--- src/rtl/pendulum_drive_sequencer.sv ---
// Pendulum actuator sequencer: tracks encoder position, latches swing amplitude at
// reversals, and fires one timed Drive/Load window per zero crossing (or a kick when stalled).
module pendulum_drive_sequencer #(
  parameter int CNT_W    = 12,
  parameter int TICK_DIV = 4000,
  parameter int STALL_MS = 500
) (
  input  logic             clk,
  input  logic             reset,
  input  logic             en,
  input  logic             enc_step,
  input  logic             enc_dir,
  input  logic [2:0]       R,
  input  logic [CNT_W-1:0] amp_limit,
  output logic             drive,
  output logic             load,
  output logic             drive_dir,
  output logic [CNT_W-1:0] amplitude,
  output logic [2:0]       state,
  output logic             busy
);
  localparam int TICK_W  = (TICK_DIV > 1) ? $clog2(TICK_DIV) : 1;
  localparam int STALL_W = $clog2(STALL_MS + 1);
  localparam logic [CNT_W-1:0] POS_MIN = {1'b1, {(CNT_W-1){1'b0}}};
  localparam logic [CNT_W-1:0] POS_MAX = {1'b0, {(CNT_W-1){1'b1}}};

  typedef enum logic [2:0] {
    S_IDLE  = 3'd0,
    S_ARMED = 3'd1,
    S_DRIVE = 3'd2,
    S_LOAD  = 3'd3,
    S_COOL  = 3'd4
  } state_e;

  state_e             state_q, state_d;
  logic [CNT_W-1:0]   pos_q, pos_d;
  logic               last_dir_q, last_dir_d;
  logic [CNT_W-1:0]   amp_q, amp_d;
  logic [TICK_W-1:0]  presc_q, presc_d;
  logic [STALL_W-1:0] stall_q, stall_d;
  logic [2:0]         win_q, win_d;
  logic               dir_q, dir_d;

  logic [CNT_W-1:0] pos_step, pos_abs;
  logic             zero_x, rev, tick, stall_hit, kick, enter;

  assign pos_step  = enc_dir ? pos_q + CNT_W'(1) : pos_q - CNT_W'(1);
  assign zero_x    = enc_step && (pos_step == '0);
  assign rev       = enc_step && (enc_dir != last_dir_q);
  assign tick      = (presc_q == TICK_W'(TICK_DIV - 1));
  assign stall_hit = (stall_q == STALL_W'(STALL_MS));
  // The most negative position has no positive twin; clamp it to the largest magnitude.
  assign pos_abs   = !pos_q[CNT_W-1] ? pos_q :
                     (pos_q == POS_MIN) ? POS_MAX : (~pos_q + CNT_W'(1));

  always_comb begin
    state_d    = state_q;
    pos_d      = enc_step ? pos_step : pos_q;
    last_dir_d = enc_step ? enc_dir : last_dir_q;
    amp_d      = rev ? pos_abs : amp_q;
    presc_d    = tick ? '0 : presc_q + TICK_W'(1);
    stall_d    = enc_step ? '0 :
                 (tick && !stall_hit) ? stall_q + STALL_W'(1) : stall_q;
    win_d      = win_q;
    dir_d      = dir_q;
    kick       = 1'b0;
    enter      = 1'b0;

    if (!en) begin
      state_d = S_IDLE;
    end else begin
      case (state_q)
        S_IDLE:  state_d = S_ARMED;
        S_ARMED: begin
          // A crossing beats a simultaneous stall timeout.
          if (zero_x) begin
            state_d = (amp_q < amp_limit) ? S_DRIVE : S_LOAD;
            dir_d   = enc_dir;
            enter   = 1'b1;
          end else if (stall_hit) begin
            kick = 1'b1;
          end
        end
        S_DRIVE, S_LOAD: begin
          if (tick) begin
            if (win_q == 3'd0) state_d = S_COOL;
            else               win_d   = win_q - 3'd1;
          end
        end
        S_COOL: begin
          if (rev)            state_d = S_ARMED;
          else if (stall_hit) kick    = 1'b1;
        end
        default: state_d = S_IDLE;
      endcase

      if (kick) begin
        state_d = S_DRIVE;
        dir_d   = 1'b1;
        amp_d   = '0;
        stall_d = '0;
        enter   = 1'b1;
      end
      // Restart the prescaler so the window is a whole number of ticks long.
      if (enter) begin
        presc_d = '0;
        win_d   = R;
      end
    end
  end

  always_ff @(posedge clk or posedge reset) begin
    if (reset) begin
      state_q    <= S_IDLE;
      pos_q      <= '0;
      last_dir_q <= 1'b1;
      amp_q      <= '0;
      presc_q    <= '0;
      stall_q    <= '0;
      win_q      <= '0;
      dir_q      <= 1'b0;
    end else begin
      state_q    <= state_d;
      pos_q      <= pos_d;
      last_dir_q <= last_dir_d;
      amp_q      <= amp_d;
      presc_q    <= presc_d;
      stall_q    <= stall_d;
      win_q      <= win_d;
      dir_q      <= dir_d;
    end
  end

  assign drive     = (state_q == S_DRIVE);
  assign load      = (state_q == S_LOAD);
  assign busy      = drive | load;
  assign drive_dir = dir_q;
  assign amplitude = amp_q;
  assign state     = state_q;
endmodule

--- config.mk ---
export PLATFORM = asap7
export DESIGN_NAME = pendulum_drive_sequencer
export DESIGN_NICKNAME = d
export VERILOG_FILES = /design/src/rtl/pendulum_drive_sequencer.sv
export SDC_FILE = /design/constraint.sdc
export NUM_CORES = 1
export LEC_CHECK = 0
export BUFFER_PORTS_ARGS = -buffer_cell BUFx2_ASAP7_75t_R
export CAP_MARGIN = 30
export CORE_UTILIZATION = 44
export CORNER = BC
export DETAILED_ROUTE_END_ITERATION = 12
export PLACE_DENSITY = 0.74
export SETUP_SLACK_MARGIN = 20.0
export SYNTH_ARGS = -nofsm -noshare
export SYNTH_HDL_FRONTEND = slang
export SYNTH_SLANG_ARGS = --single-unit
export TNS_END_PERCENT = 10
--- constraint.sdc ---
# times in ps, capacitances in fF
create_clock -name clk -period 423 [get_ports clk]
set_input_delay 63.45 -clock clk [delete_from_list [all_inputs] [get_ports clk]]
set_output_delay 63.45 -clock clk [all_outputs]
set_load 1 [all_outputs]
==> results.env, run 1 <==
CTS_SINKS=53
CRITICAL_PATH_ARRIVAL_PS=399
YOSYS.AREA.TOP_TYPE='DFFASRHQNx1_ASAP7_75t_R'
R2R.WORST_PATH.CELLS=12
WORSTHOLDPATHTYPE='in -> reg'
DIE_WIDTH_UM=13.0
IO_PINS=39
MIN_FROM='R[2]'
PORTBUFFERS=38
POWER-PER-CELL-AREA_nW_PER_UM2=14300
DP_HPWL_UM=732
CRITICAL_PATH_BUF_INV_COUNT=2
GLOBAL_ROUTE.USAGE.TOTAL=0.0723
CRIT_PATH_TOP_DELAY_CELL='DFFASRHQNx1_ASAP7_75t_R'
TIMING_WORST_SLEW_PIN_VALUE_PS=100
SYN_AVG_CELL_AREA_UM2=0.137
CRITICAL_PATH.MAX_STAGE_DELAY_PS=53
FIN_WORST_SKEW_PS=4.25
WORST-ENDPOINT-REQUIRED_PS=456
SYNTH_COMPOUND_AREA_FRAC=0.183
GRT_PASS1_WL_MM=1.64
FP.COREAREA_UM2=118
CTS_REPAIR_RESIZE_COUNT=0
RELSLEWSLACK=0.687
NUMPLACEDINSTANCES=542
OUTCOME='completed'
WORSTSKEWPAIRLATENCY_PS=47
HOLD_VIOLATIONS=0
TIMING_WORST_SETUP_PATH_TYPE='reg -> reg'
SYNTHMOSTINSTANTIATEDCELL='DFFASRHQNx1_ASAP7_75t_R'
FMAX_GHz=2.73
SLEW_VIOLS_FINAL=0
VIAS_PER_CELL=6.89
ROWS=40
WORSTSETUPENDPOINTTYPE='flop'
CTSHTREEMAXLEVEL=2
PLACE_CONGESTION=0.519
DRTITER0DRC=134
AREA_GROWTH_SYN_TO_LAYOUT_PCT=13.6
GRT_PASS1_VIAS=3567
CLKSLEWWORSTSETUPHOLDPATHS_PS=25
UNIQUE_CELL_TYPE_COUNT_IN_THE_YOSYS_NETLIST=41
STARTPOINT_TYPE='flop'
POST_ROUTE_CELLS_DRIVE_ABOVE_1_SHARE=0.291
M2_LENGTH_UM=367
SYNTH_TOP_CELL_AREA_SHARE=0.380
DETAILROUTE.VIA_COUNT=3788
NUM_ANTENNA_CELLS=0
UNREPAIRED_SETUP_ENDPOINTS_AFTER_GLOBAL_ROUTING='no'
INITIAL_UTIL=0.449
GLOBAL_ROUTE.OVERFLOW_TOTAL=0
CLOCK-ROOT-BUFFER='BUFx4_ASAP7_75t_R'
PATH_CELLS='FAx1 -> XNOR2x2 -> AND3x1 -> AO21x1 -> AND3x1 -> AND4x1 -> AND5x2 -> AO31x2 -> AOI211x1 -> BUFx3 -> OR3x1 -> INVx1'
YS_SEQ_ELEMENTS=53
NETS=490
DRV_CAP=0
POSTROUTEANTENNANETS=0
SYNTHESIS.YOSYS.WARNINGS=1
SYNTH_SIMPLE_GATE_AREA_FRAC=0.279
ASYNC_FLOP_SHARE=1.00
FP.DIEH_UM=13.0
GRT_MAX_DEGREE=40
PEAK_SUPPLY_DROP_V=0.00383
CTSHOLDBUFFERS=0
TIMING.CRITICAL_PATH.FANOUT_MAX=12
CTS_POST_SETUP_BUFFERS_INSERTED=0
FINALCRITICALPERIOD_PS=366
CLOCKBUFFERDEPTH=2
CELLLEAKAGEPOWER_nW=31.3
DIEAREA_UM2=168
DETAILROUTE.WIRELENGTH.M3_UM=497
CRITICAL_PATH_DEPTH=12
YOSYS-TOP-CELLS-AREA='DFFASRHQNx1_ASAP7_75t_R (38%), XNOR2x2_ASAP7_75t_R (6.7%), AND3x1_ASAP7_75t_R (5.3%)'
WORST_R2R_STARTPOINT='pos_q[0]$_DFFE_PP0P_'
DR.PASS1.ITERS=3
FIN_TNS_SETUP_PS=0
WL_PER_CELL_UM=1.76
SYNTHESIS.INSTANCES=386
TRITONCTS='built'
POST_SYNTH_XOR_AREA_FRACTION=0.0791
TIMING.CRITICAL_PATH.MAX_DELAY_FAMILY='simple AND/OR/NAND/NOR gates'
SYNTH-ADDER-AREA-SHARE=0.0113
NUMBER_OF_STAGES_ON_THE_WORST_HOLD_PATH=2
DOMINANTREGCELLSYNTH='DFFASRHQNx1_ASAP7_75t_R'
DR_WL_M4_UM=79
FINAL_WORST_PATH_PERIOD_SHARE=0.864
CTS_BUFFERS=5
ROUTE.FINAL.WIRE_LENGTH_UM=970
YS_SEQ_AREA_FRAC=0.380
DRCVIOLATIONCOUNT=0
CRITPATHLAUNCH='pos_q[0]$_DFFE_PP0P_'
YS_TOP_CELLS_BY_COUNT='DFFASRHQNx1_ASAP7_75t_R (53), INVx1_ASAP7_75t_R (42), AND3x1_ASAP7_75t_R (32)'
SYNTH_AREA_UM2=52.9
SYNTH_COMB_AREA_LEADER='simple AND/OR/NAND/NOR gates'
LAYOUT.CELLS.NON_FILLER=550
CRITPATHMOSTFREQUENTCELL='AND3x1_ASAP7_75t_R'
FINALSETUPVIOLCOUNT=0
## metrics by stage
step	utilization	cell area, µm²	hold WS (ps)	total power [W]	worst slack (ps)
4_1_cts	0.510	60.1	27.9	0.000863	57.2
3_5_place_dp	0.501	59.0	41.8	0.000758	26.2
3_3_place_gp	0.501	59.0	41.9	0.000753	30.0
2_1_floorplan	-	55.2	38.1	0.000706	91.0
5_1_grt	0.510	60.1	27.0	0.000891	44.8
6_report	0.510	60.1	27.6	0.000860	57.3
## worst reg2reg max path, stage by stage, from the launching register on
cell and delay, ps:
DFFASRHQNx1_ASAP7_75t_R 53, FAx1_ASAP7_75t_R 53, XNOR2x2_ASAP7_75t_R 36, AND3x1_ASAP7_75t_R 18
AO21x1_ASAP7_75t_R 12, AND3x1_ASAP7_75t_R 17, AND4x1_ASAP7_75t_R 24, AND5x2_ASAP7_75t_R 33
AO31x2_ASAP7_75t_R 22, AOI211x1_ASAP7_75t_R 25, BUFx3_ASAP7_75t_R 30, OR3x1_ASAP7_75t_R 25
INVx1_ASAP7_75t_R 7
## state kept, by name (all words and copies together), names as in the netlist
signal      cells
presc_q        12
stall_q         9
pos_q          12
drive_dir       1
state           3
amplitude      12
last_dir_q      1
win_q           3
## power by group
group	total, W	switching [W]	internal, W
combinational	0.000435	0.000191	0.000243
clock	0.000105	0.0000704	0.0000349
sequential	0.000320	0.0000870	0.000233
total	0.000860	0.000349	0.000512
## cell type report
class	instances	area [µm²]
fillers	617	57.7
multi-input cells	270	29.2
flip-flops and latches	53	20.1
repair buffers	43	3.21
well taps	80	2.33
tie cells	53	2.32
inverters	43	1.91
clock inverters	3	0.525
clock buffers	5	0.510
## cells by family (layout without fill, tap and decap cells)
| family | Yosys count | count (layout) |
|---|---|---|
| other cells | 1 | 53 |
| compound gates | 83 | 83 |
| xor+xnor | 26 | 26 |
| flops | 53 | 53 |
| buf+inv | 62 | 94 |
| simple gates | 157 | 157 |
| fa+ha+maj | 4 | 4 |
## metal layers
metal | vias to the layer above | track usage | part of all wire
M7 | - | 0 | 0
M6 | 0 | 0 | 0
M5 | 0 | 0.0188 | 0.026
M4 | 30 | 0.0170 | 0.081
M3 | 196 | 0.151 | 0.51
M2 | 2112 | 0.166 | 0.38
M1 | 1450 | - | -
## cell usage in the layout (no fill, tap or decap), types with 6 or more instances in the layout
cell	n
AND2x2_ASAP7_75t_R	20
AND3x1_ASAP7_75t_R	32
AND4x1_ASAP7_75t_R	18
AO21x1_ASAP7_75t_R	25
AO22x1_ASAP7_75t_R	9
AOI211x1_ASAP7_75t_R	6
BUFx2_ASAP7_75t_R	38
DFFASRHQNx1_ASAP7_75t_R	53
INVx1_ASAP7_75t_R	42
NAND2x1_ASAP7_75t_R	27
NOR2x1_ASAP7_75t_R	22
OA21x2_ASAP7_75t_R	15
OR2x2_ASAP7_75t_R	6
OR3x1_ASAP7_75t_R	14
OR4x1_ASAP7_75t_R	7
TIEHIx1_ASAP7_75t_R	53
XNOR2x2_ASAP7_75t_R	22
## worst paths after layout
path                                           end  slack, ps
setup / recovery           amplitude[11]$_DFF_PP0_         57
hold reg to reg              drive_dir$_DFFE_PP0P_         42
setup reg to reg           amplitude[11]$_DFF_PP0_         57
hold / removal                win_q[2]$_DFFE_PP0P_         28
min in group asynchronous  amplitude[10]$_DFF_PP0_         36
max in group asynchronous     pos_q[1]$_DFFE_PP0P_        306
Note: power is estimated with default switching activity, not from simulation.
==> run 2, diff against run 1 <==
- CAP_MARGIN: 30 -> 25
- clock period: 423 -> 360 ps (I/O delays scaled with it)
==> run 2 against run 1 <==
- clock power up 34%
- combinational power up 23%
- cell area up 1.6%
- critical path type unchanged
- largest cell class unchanged
==> results.env, run 2 (synthesis gave the netlist of run 1 again) <==
DP_HPWL_UM=763  # +4.2%
FINALCRITICALPERIOD_PS=330  # -35.6 ps
HOLD_VIOLATIONS=0  # unchanged
FIN_WORST_SKEW_PS=4.51  # +0.261 ps
GLOBAL_ROUTE.USAGE.TOTAL=0.0746  # +0.00229
LAYOUT.CELLS.NON_FILLER=559  # +1.6%
TOTAL_POWER_AFTER_LAYOUT_W=0.00104  # +21%
GRT_PASS1_WL_MM=1.68  # +2.6%
POSTROUTEANTENNANETS=0  # unchanged
DRV_CAP=0  # unchanged
CLKSLEWWORSTSETUPHOLDPATHS_PS=23  # -2 ps
DETAILROUTE.VIA_COUNT=3825  # +0.98%
FP.DIEH_UM=13.0  # unchanged
DIEAREA_UM2=168  # unchanged
FILLER_CELL_COUNT=612  # -0.81%
DRTITER0DRC=78  # -42%
VIAS_PER_CELL=6.84  # -0.65%
IO_PINS=39  # unchanged
SLEW_VIOLS_FINAL=0  # unchanged
PEAK_SUPPLY_DROP_V=0.00472  # +23%
ROWS=40  # unchanged
TIMING_WORST_SETUP_PATH_TYPE='reg -> reg'
FMAX_GHz=3.03  # +11%
POST_ROUTE_CELLS_DRIVE_ABOVE_1_SHARE=0.305  # +0.0133
RELSLEWSLACK=0.667  # -0.0194
STARTPOINT_TYPE='flop'
COMB_POWER_SHARE=0.513  # +0.008
FINAL_WORST_PATH_PERIOD_SHARE=0.917  # +0.0524
ROUTE.FINAL.WIRE_LENGTH_UM=993  # +2.4%
PLACE_CONGESTION=0.542  # +4.5%
DRCVIOLATIONCOUNT=0  # unchanged
PWR-SHARE-SEQ=0.351  # -0.021
MIN_FROM='R[2]'
TIMING.CRITICAL_PATH.FANOUT_MAX=11  # -1
CELLLEAKAGEPOWER_nW=32.5  # +3.9%
FINALSETUPVIOLCOUNT=0  # unchanged
CTSHOLDBUFFERS=0  # unchanged
WORST_R2R_STARTPOINT='pos_q[0]$_DFFE_PP0P_'
TIMING_WORST_SLEW_PIN_VALUE_PS=106  # +6.19 ps
GRT_PASS1_VIAS=3653  # +2.4%
GLOBAL_ROUTE.OVERFLOW_TOTAL=0  # unchanged
CTS_BUFFERS=5  # unchanged
WORST_SLACK_ON_HOLD_PATHS_PS=20.3  # -7.26 ps
CRITICAL_PATH_ARRIVAL_PS=363  # -36 ps
CTS_SINKS=53  # unchanged
CTSHTREEMAXLEVEL=2  # unchanged
DIE_WIDTH_UM=13.0  # unchanged
POWER-PER-CELL-AREA_nW_PER_UM2=17100  # +19%
WORST-ENDPOINT-REQUIRED_PS=393  # -63 ps
POWER_REPORT.INTERNAL_TOTAL_W=0.000638  # +25%
SWITCHINGPOWER_W=0.000404  # +16%
CLOCKBUFFERDEPTH=2  # unchanged
FP.COREAREA_UM2=118  # unchanged
AREA_GROWTH_SYN_TO_LAYOUT_PCT=15.4
NETS=499  # +1.8%
WORSTSETUPENDPOINTTYPE='flop'
NUM_ANTENNA_CELLS=0  # unchanged
NUMPLACEDINSTANCES=551  # +1.7%
OUTCOME='completed'
POWER.SWITCHING_FRACTION=0.388  # -0.0176
WL_PER_CELL_UM=1.78  # +0.72%
PORTBUFFERS=38  # unchanged
CRITPATHLAUNCH='pos_q[0]$_DFFE_PP0P_'
INITIAL_UTIL=0.449  # unchanged
TRITONCTS='built'
MOST-COMMON-LAYOUT-CELLS='DFFASRHQNx1_ASAP7_75t_R (53), TIEHIx1_ASAP7_75t_R (53), INVx1_ASAP7_75t_R (42)'
CLOCK-ROOT-BUFFER='BUFx4_ASAP7_75t_R'
WORSTSKEWPAIRLATENCY_PS=45  # about the same
GRT_MAX_DEGREE=39  # -2.5%
FIN_TNS_SETUP_PS=0  # unchanged
UNREPAIRED_SETUP_ENDPOINTS_AFTER_GLOBAL_ROUTING='yes'
DR.PASS1.ITERS=4  # +1
WORSTHOLDPATHTYPE='in -> reg'
CLKPWRFRAC=0.136  # +0.014
[run 2: cell count changes in the layout (fill, tap and decap cells not counted), sizes merged]
cell,delta
BUF,+11
INV,-1
CKINVDC,-1
[run 2: through the flow]
stage / setup slack [ps] / instance area, µm² / util
floorplan: 32.3 / 55.2 / -
global placement: 11.8 / 60.0 / 0.509
detailed placement: 8.59 / 60.0 / 0.509
CTS: 24.0 / 61.0 / 0.518
global route: 19.0 / 61.0 / 0.518
finish: 29.9 / 61.0 / 0.518
[run 2: layer usage]
layer	up-vias	track usage	wire length [µm]
M1	1469	-	-
M2	2121	0.174	366
M3	206	0.155	509
M4	29	0.0175	90
M5	0	0.0175	27
M6	0	0	0
M7	-	0	0
[run 2: final timing paths]
path,end,slack [ps],depth (start not counted)
worst min register to register,drive_dir$_DFFE_PP0P_,42,1
worst max-delay path,amplitude[0]$_DFF_PP0_,30,12
min in group asynchronous,amplitude[7]$_DFF_PP0_,29,2
worst min-delay path,win_q[2]$_DFFE_PP0P_,20,2
worst max register to register,amplitude[0]$_DFF_PP0_,30,12
max in group asynchronous,pos_q[1]$_DFFE_PP0P_,263,3
[run 2: final cells by class]
cell class | instances | area (µm²) | share of cell area
multi-input combinational | 270 | 29.2 | 0.478
inverter | 43 | 1.91 | 0.0313
timing repair buffer | 52 | 4.17 | 0.0683
clock inverter | 1 | 0.102 | 0.00167
tie | 53 | 2.32 | 0.0380
clock buffer | 7 | 0.919 | 0.0151
tap | 80 | 2.33 | 0.0382
sequential | 53 | 20.1 | 0.329
[run 2: what timing repair did]
| action | in CTS | in global routing |
|---|---|---|
| endpoints found under the setup margin | 0 | 17 |
| setup buffers | 0 | 0 |
| hold endpoints to repair | 0 | 0 |
| resized for setup | 0 | 2 |
[run 2: worst max-delay path: stages, from the launching register on]
cell	delay, ps
DFFASRHQNx1_ASAP7_75t_R	52
FAx1_ASAP7_75t_R	26
BUFx3_ASAP7_75t_R	23
NOR2x1_ASAP7_75t_R	12
AND3x1_ASAP7_75t_R	18
NOR2x1_ASAP7_75t_R	9
XNOR2x2_ASAP7_75t_R	23
AND4x1_ASAP7_75t_R	23
AND5x2_ASAP7_75t_R	33
AO31x2_ASAP7_75t_R	22
AOI211x1_ASAP7_75t_R	31
BUFx6f_ASAP7_75t_R	27
AOI211x1_ASAP7_75t_R	13
[run 2: power by group through the flow]
stage | combinational (W) | clock, W | sequential, W
floorplan | 0.000492 | 0 | 0.000337
global placement | 0.000530 | 0 | 0.000371
detailed placement | 0.000535 | 0 | 0.000372
CTS | 0.000536 | 0.000143 | 0.000366
global route | 0.000560 | 0.000149 | 0.000372
finish | 0.000535 | 0.000141 | 0.000366
==> run 3, diff against run 2 <==
- RECOVER_POWER: unset -> 50
==> run 3 against run 2 <==
- combinational power hardly changed
- utilization is 0.099 points lower
- die area stayed put
- non-clock buffer count stayed put
- fmax is 1.1% lower
- sequential share of layout area is 0.063 points higher
- via count hardly changed
- critical path depth stayed put
- wire length is 0.10% lower
==> results.env, run 3 (synthesis gave the netlist of run 1 again) <==
OUTCOME='completed'
GLOBAL_ROUTE.USAGE.TOTAL=0.0746  # unchanged
CLKPWRFRAC=0.136  # about the same
PATH_CELLS='FAx1 -> BUFx2 -> NOR2x1 -> AND3x1 -> NOR2x1 -> XNOR2x2 -> AND4x1 -> AND5x2 -> AO31x2 -> AOI211x1 -> BUFx6f -> AOI211x1'
FINAL_WORST_PATH_PERIOD_SHARE=0.927  # +0.00975
GLOBAL_ROUTE.OVERFLOW_TOTAL=0  # unchanged
CTS_SINKS=53  # unchanged
TIMING_WORST_SLEW_PIN_VALUE_PS=124  # +17.4 ps
WORSTHOLDPATHTYPE='in -> reg'
DIEAREA_UM2=168  # unchanged
CTS_REPAIR_RESIZE_COUNT=0  # unchanged
R2R.WORST_PATH.CELLS=12  # unchanged
WORSTSKEWPAIRLATENCY_PS=45  # about the same
CRIT_PATH_TOP_DELAY_CELL='DFFASRHQNx1_ASAP7_75t_R'
CLOCK-ROOT-BUFFER='BUFx4_ASAP7_75t_R'
GRT_MAX_DEGREE=39  # unchanged
FINALCRITICALPERIOD_PS=334  # +3.51 ps
FINALSETUPVIOLCOUNT=0  # unchanged
HOLDPATHEND='win_q[2]$_DFFE_PP0P_'
POSTROUTEANTENNANETS=0  # unchanged
FMAX_GHz=3.00  # -1.1%
COMB_POWER_SHARE=0.512  # about the same
POWER.SWITCHING_FRACTION=0.388  # +0.000792
GRT_PASS1_WL_MM=1.68  # unchanged
MOST-COMMON-LAYOUT-CELLS='DFFASRHQNx1_ASAP7_75t_R (53), TIEHIx1_ASAP7_75t_R (53), INVx1_ASAP7_75t_R (42), BUFx2_ASAP7_75t_R (42), AND3x1_ASAP7_75t_R (32)'
TIMING_WORST_SETUP_PATH_TYPE='reg -> reg'
NUM_ANTENNA_CELLS=0  # unchanged
NETS=499  # unchanged
CLKSLEWWORSTSETUPHOLDPATHS_PS=23  # about the same
WORST_R2R_STARTPOINT='pos_q[0]$_DFFE_PP0P_'
FILLER_CELL_COUNT=614  # +0.33%
FIN_TNS_SETUP_PS=0  # unchanged
NUMBER_OF_STAGES_ON_THE_WORST_HOLD_PATH=2  # unchanged
CELLLEAKAGEPOWER_nW=32.4  # -0.47%
DRV_CAP=0  # unchanged
VIAS_PER_CELL=6.84  # about the same
ROWS=40  # unchanged
RELSLEWSLACK=0.613  # -0.0543
TRITONCTS='built'
PLACE_CONGESTION=0.542  # unchanged
ROUTE.FINAL.WIRE_LENGTH_UM=992  # -0.10%
CTS_POST_SETUP_BUFFERS_INSERTED=0  # unchanged
PWR-SHARE-SEQ=0.352  # about the same
CTS_BUFFERS=5  # unchanged
DRCVIOLATIONCOUNT=0  # unchanged
FP.COREAREA_UM2=118  # unchanged
SWITCHINGPOWER_W=0.000404  # about the same
M2_LENGTH_UM=367  # +0.27%
WL_PER_CELL_UM=1.77  # -0.10%
DR.PASS1.ITERS=4  # unchanged
DRTITER0DRC=78  # unchanged
CTSHOLDBUFFERS=0  # unchanged
TIMING.REG2REG.SETUP_SLACK_PS=26  # -4 ps
TOTAL_POWER_AFTER_LAYOUT_W=0.00104  # -0.20%
CRITICAL_PATH_ARRIVAL_PS=366  # +4 ps
WORST-ENDPOINT-REQUIRED_PS=393  # about the same
POST_ROUTE_CELLS_DRIVE_ABOVE_1_SHARE=0.305  # unchanged
DETAILROUTE.VIA_COUNT=3824  # -0.026%
INITIAL_UTIL=0.449  # unchanged
STARTPOINT_TYPE='flop'
CLOCKBUFFERDEPTH=2  # unchanged
FIN_WORST_SKEW_PS=4.55  # +0.0383 ps
FP.DIEH_UM=13.0  # unchanged
AREA_GROWTH_SYN_TO_LAYOUT_PCT=15.2
PORTBUFFERS=38  # unchanged
WORSTSETUPENDPOINTTYPE='flop'
IO_PINS=39  # unchanged
TIMING.CRITICAL_PATH.FANOUT_MAX=11  # unchanged
DP_HPWL_UM=763  # unchanged
CRITICAL_PATH.REG2REG.ENDPOINT='amplitude[0]$_DFF_PP0_'
DETAILROUTE.WIRELENGTH.M3_UM=506  # -0.59%
WORST_SLACK_ON_HOLD_PATHS_PS=20.3  # -0.00640 ps
POWER-PER-CELL-AREA_nW_PER_UM2=17100  # about the same
HOLD_VIOLATIONS=0  # unchanged
UNREPAIRED_SETUP_ENDPOINTS_AFTER_GLOBAL_ROUTING='yes'
MIN_FROM='R[2]'
CRITICAL_PATH.MAX_STAGE_DELAY_PS=51  # about the same
SLEW_VIOLS_FINAL=0  # unchanged
DR_WL_M4_UM=91  # +1.1%
POWER_REPORT.INTERNAL_TOTAL_W=0.000636  # -0.33%
CTSHTREEMAXLEVEL=2  # unchanged
DIE_WIDTH_UM=13.0  # unchanged
GRT_PASS1_VIAS=3653  # unchanged
PEAK_SUPPLY_DROP_V=0.00472  # about the same
run 3: cell types whose count changed in the layout (fill, tap and decap cells not counted):
cell | before | now
BUFx3_ASAP7_75t_R | 11 | 8
BUFx2_ASAP7_75t_R | 38 | 42
BUFx6f_ASAP7_75t_R | 3 | 2
run 3: critical path: cells and delay by family, from the launching register on:
family / cells / cell delay [ps]
AND/OR/NAND/NOR: 5 / 97
AO/OA/AOI/OAI: 3 / 66
buffers and inverters: 2 / 53
flip-flops: 1 / 51
adder cells (fa/ha/maj): 1 / 25
XOR/XNOR: 1 / 23
run 3: power groups by stage:
stage	combinational, W	clock [W]	sequential [W]
floorplan	0.000492	0	0.000337
global placement	0.000530	0	0.000371
detailed placement	0.000535	0	0.000372
CTS	0.000536	0.000143	0.000366
global route	0.000557	0.000149	0.000372
finish	0.000533	0.000141	0.000366
run 3: cell type report:
type                       instances  area (µm²)  share of cell area
clock buffer                       7       0.919              0.0151
clock inverter                     1       0.102             0.00168
inverter                          43        1.91              0.0314
multi-input combinational        270        29.2               0.479
sequential                        53        20.1               0.330
tap                               80        2.33              0.0383
tie                               53        2.32              0.0381
timing repair buffer              52        4.05              0.0665
run 3: worst max path at each step:
stage	from	to	slack (ps)
floorplan	pos_q[0]$_DFFE_PP0P_	stall_q[7]$_DFF_PP0_	32
global placement	enc_dir	amplitude[3]$_DFF_PP0_	12
detailed placement	enc_dir	amplitude[0]$_DFF_PP0_	9
CTS	pos_q[0]$_DFFE_PP0P_	amplitude[0]$_DFF_PP0_	24
global route	pos_q[0]$_DFFE_PP0P_	amplitude[3]$_DFF_PP0_	16
finish	pos_q[0]$_DFFE_PP0P_	amplitude[0]$_DFF_PP0_	26
run 3: metal layers:
layer / global-route usage / share of wire / vias to the layer above
M1: - / - / 1469
M4: 0.0175 / 0.092 / 29
M5: 0.0175 / 0.027 / 0
M7: 0 / 0 / -
M6: 0 / 0 / 0
M2: 0.174 / 0.37 / 2118
M3: 0.155 / 0.51 / 208
run 3: metrics by stage:
step	instances	setup WS, ps	cell area [µm²]	util
2_1_floorplan	438	32.3	55.2	-
5_1_grt	559	15.7	60.9	0.517
4_1_cts	559	24.0	61.0	0.518
3_3_place_gp	551	11.8	60.0	0.509
6_report	559	26.4	60.9	0.517
3_5_place_dp	551	8.59	60.0	0.509
